File: src/rtl/timeout_event_fifo.sv
// Timestamps rising edges of the counter's timeout, tags them with direction and count,
// and queues them in a show-ahead FIFO popped over valid/ready, with overflow accounting.
module timeout_event_fifo #(
  parameter int CNT_WIDTH   = 4,
  parameter int DEPTH       = 4,
  parameter int STAMP_WIDTH = 8
) (
  input  logic                   clk,
  input  logic                   reset,
  input  logic                   timeout,
  input  logic [CNT_WIDTH-1:0]   cntout,
  input  logic                   dn_up,
  input  logic                   ev_ready,
  input  logic                   clr_ovf,
  output logic                   ev_valid,
  output logic [STAMP_WIDTH-1:0] ev_stamp,
  output logic                   ev_dir,
  output logic [CNT_WIDTH-1:0]   ev_cnt,
  output logic [$clog2(DEPTH):0] level,
  output logic                   full,
  output logic                   ovf,
  output logic [7:0]             drop_cnt
);
  localparam int PTR_W = $clog2(DEPTH);
  localparam int LVL_W = PTR_W + 1;

  typedef struct packed {
    logic [STAMP_WIDTH-1:0] stamp;
    logic                   dir;
    logic [CNT_WIDTH-1:0]   cnt;
  } entry_t;

  logic [STAMP_WIDTH-1:0] stamp_q, stamp_d;
  logic                   timeout_q, timeout_d;
  logic [PTR_W-1:0]       wr_ptr_q, wr_ptr_d;
  logic [PTR_W-1:0]       rd_ptr_q, rd_ptr_d;
  logic [LVL_W-1:0]       level_q, level_d;
  logic                   ovf_q, ovf_d;
  logic [7:0]             drop_cnt_q, drop_cnt_d;
  entry_t                 mem_q [DEPTH];
  entry_t                 wr_entry;
  entry_t                 head;
  logic                   ev_det, pop, push, drop;
  logic                   not_empty, is_full;

  always_comb begin
    not_empty = (level_q != '0);
    is_full   = (level_q == LVL_W'(DEPTH));
    ev_det    = timeout & ~timeout_q;
    pop       = not_empty & ev_ready;
    // A full FIFO still accepts an event when the head leaves in the same cycle.
    push      = ev_det & (~is_full | pop);
    drop      = ev_det & is_full & ~pop;

    wr_entry.stamp = stamp_q;
    wr_entry.dir   = dn_up;
    wr_entry.cnt   = cntout;

    stamp_d   = stamp_q + STAMP_WIDTH'(1);
    timeout_d = timeout;
    wr_ptr_d  = push ? wr_ptr_q + PTR_W'(1) : wr_ptr_q;
    rd_ptr_d  = pop  ? rd_ptr_q + PTR_W'(1) : rd_ptr_q;
    level_d   = level_q + LVL_W'(push) - LVL_W'(pop);

    ovf_d      = ovf_q;
    drop_cnt_d = drop_cnt_q;
    if (clr_ovf) begin
      ovf_d      = 1'b0;
      drop_cnt_d = '0;
    end
    // Applied after the clear so a same-cycle drop leaves ovf=1, drop_cnt=1.
    if (drop) begin
      ovf_d = 1'b1;
      if (drop_cnt_d != 8'hFF) drop_cnt_d = drop_cnt_d + 8'd1;
    end
  end

  always_ff @(posedge clk) begin
    if (reset) begin
      stamp_q    <= '0;
      timeout_q  <= 1'b1;
      wr_ptr_q   <= '0;
      rd_ptr_q   <= '0;
      level_q    <= '0;
      ovf_q      <= 1'b0;
      drop_cnt_q <= '0;
    end else begin
      stamp_q    <= stamp_d;
      timeout_q  <= timeout_d;
      wr_ptr_q   <= wr_ptr_d;
      rd_ptr_q   <= rd_ptr_d;
      level_q    <= level_d;
      ovf_q      <= ovf_d;
      drop_cnt_q <= drop_cnt_d;
    end
  end

  always_ff @(posedge clk) begin
    if (!reset && push) mem_q[wr_ptr_q] <= wr_entry;
  end

  always_comb begin
    head     = mem_q[rd_ptr_q];
    ev_valid = not_empty;
    ev_stamp = not_empty ? head.stamp : '0;
    ev_dir   = not_empty ? head.dir   : 1'b0;
    ev_cnt   = not_empty ? head.cnt   : '0;
    level    = level_q;
    full     = is_full;
    ovf      = ovf_q;
    drop_cnt = drop_cnt_q;
  end

endmodule

File: config.mk
export PLATFORM = asap7
export DESIGN_NAME = timeout_event_fifo
export DESIGN_NICKNAME = d
export VERILOG_FILES = /design/src/rtl/timeout_event_fifo.sv
export SDC_FILE = /design/constraint.sdc
export NUM_CORES = 1
export LEC_CHECK = 0
export BUFFER_PORTS_ARGS = -buffer_cell BUFx2_ASAP7_75t_R
export CAP_MARGIN = 25
export CORE_ASPECT_RATIO = 1.5
export CORE_MARGIN = 1.2
export CORE_UTILIZATION = 40
export CORNER = BC
export DETAILED_ROUTE_END_ITERATION = 8
export SETUP_SLACK_MARGIN = 50.0
export SLEW_MARGIN = 25
export SYNTH_ARGS = -nofsm -noshare
export SYNTH_HDL_FRONTEND = slang
export SYNTH_SLANG_ARGS = --single-unit
File: constraint.sdc
# times in ps, capacitances in fF
create_clock -name clk -period 318 [get_ports clk]
set_clock_uncertainty 15 [all_clocks]
set_input_delay 15.9 -clock clk [delete_from_list [all_inputs] [get_ports clk]]
set_output_delay 15.9 -clock clk [all_outputs]
set_load 3 [all_outputs]
==> results of run 1 <==
==> final cells by class <==
cell class | count | area (sq um)
repair buffers | 73 | 5.44
flip-flops and latches | 79 | 23.1
inverters | 57 | 2.51
clock inverters | 3 | 0.248
fillers | 732 | 73.3
multi-input cells | 275 | 28.1
clock buffers | 12 | 1.82
well taps | 106 | 3.09
==> sequential cells by signal (all words and copies together), names as in the netlist, named ones only <==
register,cells
stamp_q,8
wr_ptr_q,2
rd_ptr_q,2
timeout_q,1
ovf,1
mem_q,52
drop_cnt,8
level,3
==> Yosys cell counts (6+ instances only) <==
cell and number:
DFFHQNx1_ASAP7_75t_R 79, AND3x1_ASAP7_75t_R 63, INVx1_ASAP7_75t_R 57, NAND2x1_ASAP7_75t_R 34, AOI21x1_ASAP7_75t_R 32, OA211x2_ASAP7_75t_R 29, BUFx2_ASAP7_75t_R 20, AO21x1_ASAP7_75t_R 17
OA21x2_ASAP7_75t_R 15, OR3x1_ASAP7_75t_R 15, AND2x2_ASAP7_75t_R 10, AO21x2_ASAP7_75t_R 8, NOR2x1_ASAP7_75t_R 8, OAI21x1_ASAP7_75t_R 8, OR4x1_ASAP7_75t_R 7, BUFx3_ASAP7_75t_R 6
BUFx6f_ASAP7_75t_R 6
==> stage by stage <==
step / util [%] / instances / setup slack (ps) / hold WS [ps]
2_1_floorplan: - / 443 / 69.5 / 6.14
3_5_place_dp: 43.4 / 557 / 71.7 / 20.7
4_1_cts: 46.6 / 603 / 59.6 / 0.354
3_3_place_gp: 43.4 / 557 / 76.5 / 20.4
6_report: 46.7 / 605 / 55.5 / 2.62
5_1_grt: 46.7 / 605 / 53.2 / 3.39
==> critical path: cells and delay by family (launching register included) <==
family | cells | cell delay, ps
buf+inv | 2 | 42
flops | 1 | 56
compound gates | 2 | 58
==> how the worst max path moves through the flow <==
stage	startpoint	to	slack, ps	depth (start not counted)
finish	flop	ev_stamp[6]	56	4
global route	flop	ev_stamp[7]	53	4
CTS	flop	ev_stamp[7]	60	4
detailed placement	level[0]	level[2]	72	9
global placement	level[0]	level[2]	76	9
floorplan	level[0]	level[2]	70	9
==> layer usage <==
metal / up-vias / share of wire [%] / wire length, microns / global-route usage (%)
M6: 0 / 0 / 0 / 0
M3: 164 / 53 / 568 / 14.2
M2: 2039 / 39 / 420 / 13.5
M4: 27 / 6.0 / 64 / 1.82
M7: - / 0 / 0 / 0
M5: 0 / 1.9 / 20 / 1.65
M1: 1599 / - / - / -
==> logic make-up after synthesis <==
logic type,count (synthesis),synth area share (%)
compound gates,110,21.3
simple gates,158,26.4
xor+xnor,6,1.70
flops,79,40.8
buf+inv,89,9.48
fa+ha+maj,1,0.361
==> where the power goes <==
group	leakage, uW	total (uW)	switching (uW)	internal [uW]
combinational	0.0267	440	205	235
clock	0.00178	296	138	157
sequential	0.0120	530	60.0	470
==> timing repair <==
action                     in CTS  in global routing
gates resized for setup         1                  1
hold endpoints to repair       33                  2
setup buffers                   0                  0
hold buffers                   31                  2
setup endpoints to repair      13                  1
==> summary.md, run 1 <==
| Metric | Value |
|---|---|
| Outcome | complete, no violations |
| Worst endpoint data arrival time | 232 ps |
| Clk root buf | BUFx4_ASAP7_75t_R |
| R2r worst-path depth | 9 |
| WP data required | 287 ps |
| Post-Route Setup TNS | 0 ps |
| Max-slew headroom at the worst pin | 69.5% |
| Final-report max-slew violation count | 0 |
| Most frequent cells in the layout | DFFHQNx1_ASAP7_75t_R (78), BUFx2_ASAP7_75t_R (69), AND3x1_ASAP7_75t_R (63) |
| Hold Violations, Final | 0 |
| Sequence of cells on the critical path | BUFx6f, OA211x2, OA21x2, BUFx2 |
| Reg2Reg Capture Point | level[2] |
| Worst Hold Class | input port to flop |
| Total Die Area | 205 sq um |
| Clock tree from TritonCTS | built |
| Count of unique library cells instantiated by Yosys | 29 |
| Min-delay src | ev_ready |
| Nature of the critical path endpoint | output pin |
| Overflow after GRT | 0 |
| Die outline width | 12.1 microns |
| Router iterations before antenna repair | 4 |
| Cell count after synthesis | 443 |
| Final critical delay including setup and external delays | 262 ps |
| Number of nets in the layout | 506 |
| Area after DPL | 59.7 sq um |
| Summed area of non-filler cells in the final layout | 64.2 sq um |
| Transition time at the pin with the least slew margin | 97.5 ps |
| Layout cell share with drive strength beyond 1 | 34.3% |
| DRC Markers | 0 |
| Pwr Total | 1260 uW |
| Pin count of the biggest net entering global routing | 47 |
| Number of antenna repair diodes | 0 |
| Clock transition at path regs | 18 ps |
| Number of global-route vias before repair | 3645 |
| Synth area leader | DFFHQNx1_ASAP7_75t_R |
| HPWL reported at the end of detailed placement | 707 microns |
| Maximum level of the CTS H-tree | 3 |
| Async S/R FF share, synth | 0% |
| Synthesized cell area | 56.5 sq um |
| Sequential-to-total area share from yosys stat | 40.8% |
| First-pass GRT wire length | 1720 microns |
| CP Class | flop to output pin |
| Synth Flop Type | DFFHQNx1_ASAP7_75t_R |
| Hold Path Depth | 5 |
| Kind of start point of the critical path | flop |
| Setup-violating endpoint count in the final report | 0 |
| Post-DR vias/cell | 6.33 |
| Share of the cycle needed by the critical path after routing | 82.5% |
| Stage delay of the slowest cell on the critical path | 56 ps |
| Vertical die dimension | 17.0 microns |
| Std-Cell Rows | 53 |
| Average wire length per cell after detail routing | 1.77 microns |
| Most area-consuming cells after synthesis | DFFHQNx1_ASAP7_75t_R (41%), AND3x1_ASAP7_75t_R (9.8%), AOI21x1_ASAP7_75t_R (6.6%) |
| Share of Yosys cell area claimed by the top area cell type | 40.8% |
| DR vias | 3829 |
| Total number of clock tree sinks | 79 |
| Max Fclk | 3810 MHz |
| Number of DRC violations after detailed-routing iteration 0 | 117 |
| Number of clock buffers inserted by TritonCTS | 9 |
| Synthesized net count | 454 |
| Pwr dens | 19700 nW/um^2 |
| Number of warnings issued by yosys | 1 |
| Most common library cell in the layout ignoring fill and taps | DFFHQNx1_ASAP7_75t_R |
| IO Pins | 37 |
| Count of port buffers added during placement | 36 |
| GPL Wtd Cong | 0.537 |
| Number of synthesized register bits | 79 |
| Latest clock arrival within the worst-skew pair | 48 ps |
| Hold Crit Endpoint | level[0] |
| Number of max-capacitance violations reported | 0 |
| Setup slack, reg-to-reg | 76 ps |
| Average cell area after synthesis | 0.127 sq um |
| Worst R2R Start | level[0] |
| Leak pwr | 0.0404 uW |
| Max Fanout on Critical Path | 46 |
| Worst-case vdd ir drop | 0.00484 V |
| Slowest stage cell, crit path | DFFHQNx2_ASAP7_75t_R |
| Remaining number of nets flagged by the antenna check after routing | 0 |
| Detailed Route WL | 1070 microns |
| Overall track demand over capacity in global routing | 6.46% |
| Area growth, synth to finish | 13.8% |
| Unrepaired setup endpoints after global routing | false |
| Largest buffer count on any clock path | 2 |
| Initial standard-cell utilization of the core | 41.1% |
| Core area | 138 sq um |
(Power assumes the default switching activity.)
==> inputs of run 2 (changes only) <==
--- a/config.mk
+++ b/config.mk
@@ -5,6 +5,7 @@
 export SDC_FILE = /design/constraint.sdc
 export NUM_CORES = 1
 export LEC_CHECK = 0
+export ABC_AREA = 1
 export BUFFER_PORTS_ARGS = -buffer_cell BUFx2_ASAP7_75t_R
 export CAP_MARGIN = 25
 export CORE_ASPECT_RATIO = 1.5
==> constraint.sdc (replaced) <==
# times in ps, capacitances in fF
create_clock -name clk -period 230 [get_ports clk]
set_clock_uncertainty 15 [all_clocks]
set_input_delay 11.5 -clock clk [delete_from_list [all_inputs] [get_ports clk]]
set_output_delay 11.5 -clock clk [all_outputs]
set_load 3 [all_outputs]
==> summary.md, run 2 <==
| Metric | Value |
|---|---|
| Outcome | complete, no violations |
| Slowest stage cell, crit path | DFFHQNx1_ASAP7_75t_R |
| Worst Hold Class | input port to flop |
| Overall track demand over capacity in global routing | 7.09% (+0.63 points) |
| Sequential-to-total area share from yosys stat | 42.3% (+1.5 points) |
| Most used cell along the critical path | AO21x1_ASAP7_75t_R |
| Average cell area after synthesis | 0.133 sq um (+4.1%) |
| Transition time at the pin with the least slew margin | 42.6 ps (-54.9 ps) |
| Pwr dens | 28200 nW/um^2 (+43%) |
| Number of synthesized register bits | 79 (unchanged) |
| Final critical delay including setup and external delays | 214 ps |
| Kind of start point of the critical path | flop |
| DR vias | 3665 (-4.3%) |
| Synthesized net count | 421 (-7.3%) |
| Final non-filler cell total | 616 (+1.8%) |
| Total number of clock tree sinks | 79 (unchanged) |
| Setup-violating endpoint count in the final report | 0 (unchanged) |
| Std-Cell Rows | 52 (-1.9%) |
| Maximum level of the CTS H-tree | 3 (unchanged) |
| Largest delay contributor family on the critical path | compound AO/OA/AOI/OAI gates |
| Worst endpoint data arrival time | 188 ps (-44 ps) |
| Post-DR vias/cell | 5.95 (-6.0%) |
| HPWL reported at the end of detailed placement | 656 microns (-7.1%) |
| Sequence of cells on the critical path | BUFx6f, AO21x1, AO21x1, AOI21x1, BUFx3 |
| Max Fclk | 4660 MHz |
| Worst-case vdd ir drop | 0.00814 V (+68%) |
| Die outline width | 11.9 microns (-1.5%) |
| Core area | 133 sq um (-3.5%) |
| Largest buffer count on any clock path | 2 (unchanged) |
| Number of warnings issued by yosys | 1 (unchanged) |
| Number of nets in the layout | 518 (+2.4%) |
| Area after DPL | 60.7 sq um (+1.7%) |
| Number of max-capacitance violations reported | 0 (unchanged) |
| Net load switching power | 656 uW (+63%) |
| Unrepaired setup endpoints after global routing | true |
| Async S/R FF share, synth | 0% (unchanged) |
| Max-slew headroom at the worst pin | 86.7% (+17 points) |
| Number of DRC violations after detailed-routing iteration 0 | 78 (-33%) |
| Share of the cycle needed by the critical path after routing | 93.3% |
| Clock tree from TritonCTS | built |
| Critical path buffer and inverter count | 2 (unchanged) |
| Cell count after synthesis | 410 (-7.4%) |
| First-pass GRT wire length | 1790 microns (+4.3%) |
| Router iterations before antenna repair | 2 (-2) |
| Final-report max-slew violation count | 0 (unchanged) |
| IO Pins | 37 (unchanged) |
| Summed area of non-filler cells in the final layout | 70.3 sq um (+9.4%) |
| Number of clock buffers inserted by TritonCTS | 9 (unchanged) |
| CP Class | flop to output pin |
| Synth Flop Type | DFFHQNx1_ASAP7_75t_R |
| Synthesized cell area | 54.4 sq um (-3.6%) |
| Most common library cell in the layout ignoring fill and taps | DFFHQNx1_ASAP7_75t_R |
| Sequential group share of total power | 38.6% (-3.3 points) |
| Area growth, synth to finish | 29.2% |
| Cell Int Power | 1330 uW (+54%) |
| Nature of the critical path endpoint | output pin |
| Clk root buf | BUFx4_ASAP7_75t_R |
| Synth area leader | DFFHQNx1_ASAP7_75t_R |
| Share of Yosys cell area claimed by the top area cell type | 42.3% (+1.5 points) |
| Top-count cell post-synth | DFFHQNx1_ASAP7_75t_R |
| Share of power burned in the clock network | 18.1% (-5.3 points) |
| Flip-flop count of the largest register, all copies and words added | 52 (unchanged) |
| Total Die Area | 199 sq um (-3.0%) |
| WP data required | 204 ps (-84 ps) |
| Remaining number of nets flagged by the antenna check after routing | 0 (unchanged) |
| Pin count of the biggest net entering global routing | 27 (-43%) |
| Leak pwr | 0.0498 uW (+23%) |
| Post-route worst setup slack | 15.5 ps (-40.0 ps) |
| Number of placed instances, taps included | 545 (-2.2%) |
| Count of port buffers added during placement | 36 (unchanged) |
| Overflow after GRT | 0 (unchanged) |
| Vertical die dimension | 16.7 microns (-1.6%) |
| Max Fanout on Critical Path | 26 (-43%) |
| Detailed Route WL | 1100 microns (+2.5%) |
| Average wire length per cell after detail routing | 1.79 microns (+0.69%) |
| DRC Markers | 0 (unchanged) |
| Number of antenna repair diodes | 0 (unchanged) |
| Utilization after layout | 53.0% (+6.3 points) |
| Initial standard-cell utilization of the core | 41.0% (-0.042 points) |
| Register ranked first by flip-flop count | mem_q |
| Post-Route Setup TNS | 0 ps (unchanged) |
| Placement-stage worst setup slack | 5.11 ps (-66.6 ps) |
| Stage delay of the slowest cell on the critical path | 45 ps (-11 ps) |
| Most instantiated cells after synthesis | DFFHQNx1_ASAP7_75t_R (79), NAND2x1_ASAP7_75t_R (68), OA21x2_ASAP7_75t_R (61), AO21x1_ASAP7_75t_R (57), INVx1_ASAP7_75t_R (34) |
| Latest clock arrival within the worst-skew pair | 47 ps (about the same) |
| Most area-consuming cells after synthesis | DFFHQNx1_ASAP7_75t_R (42%), OA21x2_ASAP7_75t_R (11%), NAND2x1_ASAP7_75t_R (11%) |
| Sw Share | 33.1% (+1.3 points) |
| Count of unique library cells instantiated by Yosys | 29 (unchanged) |
| Number of global-route vias before repair | 3650 (+0.14%) |
| Layout cell share with drive strength beyond 1 | 52.9% (+19 points) |
| Most frequent cells in the layout | DFFHQNx1_ASAP7_75t_R (78), OA21x2_ASAP7_75t_R (61), AO21x1_ASAP7_75t_R (57) |
| GPL Wtd Cong | 0.536 (-0.19%) |
| Clock transition at path regs | 19 ps (about the same) |
| Combinational Power Share | 43.3% (+8.5 points) |
| Hold Violations, Final | 0 (unchanged) |
## run 2: stage by stage
step / hold slack [ps] / power [uW]
final: 1.19 / 1980
after global placement: 14.1 / 1480
after detailed placement: 14.3 / 1480
after global routing: 0.928 / 2040
after floorplan: 1.74 / 1340
after CTS: 0.428 / 1960
## run 2: power by group through the flow
stage,logic [uW],clock network [uW],registers [uW]
detailed placement,707,0,776
CTS,841,363,756
finish,858,359,765
global placement,703,0,775
global route,896,379,769
floorplan,570,0,771
## run 2: what timing repair did
| action | 4_1_cts | 5_1_grt |
|---|---|---|
| gates resized for setup | 63 | 26 |
| hold endpoints to repair | 37 | 2 |
| pin swaps | 10 | 13 |
| hold buffers | 26 | 1 |
| cloned | 12 | 0 |
| setup buffers | 11 | 5 |
| setup endpoints to repair | 75 | 85 |
## run 2: metal layers
layer  vias up  track usage (%)  routed length [microns]
M2        1998             15.4                      430
M5           0             1.96                       20
M6           0                0                        0
M3         119             15.1                      580
M7           -                0                        0
M4          20             1.91                       67
M1        1528                -                        -
## run 2: final timing paths
check,start,end,slack [ps],cells past startpoint
setup / recovery,flop,ev_stamp[6],16,5
hold / removal,cntout[2],mem_q[2][2],1,5
setup reg to reg,level[1],level[2],17,9
hold reg to reg,stamp_q[7],stamp_q[7],27,1
## run 2: kinds of logic after synthesis
group	after synthesis	share of synthesized area (%)
buffers and inverters	55	7.10
XOR/XNOR	5	1.47
adder cells (fa/ha/maj)	1	0.375
AND/OR/NAND/NOR	129	23.1
AO/OA/AOI/OAI	141	25.6
flip-flops	79	42.3
## run 2: worst register-to-register path: stages, from the launching register on
cell	delay, ps
DFFHQNx1_ASAP7_75t_R	45
NAND2x2_ASAP7_75t_R	21
NOR3x2_ASAP7_75t_R	17
NOR2x2_ASAP7_75t_R	13
XOR2x2_ASAP7_75t_R	25
NAND2x2_ASAP7_75t_R	11
FAx1_ASAP7_75t_R	20
NAND2x1_ASAP7_75t_R	11
AND2x2_ASAP7_75t_R	15
OA21x2_ASAP7_75t_R	15
## run 2: cell type report
type / instances / area [sq um]
multi-input cells: 276 / 30.6
repair buffers: 106 / 10.2
well taps: 104 / 3.03
inverters: 35 / 1.66
clock inverters: 2 / 0.146
flip-flops and latches: 79 / 23.1
clock buffers: 14 / 1.65
fillers: 685 / 62.4
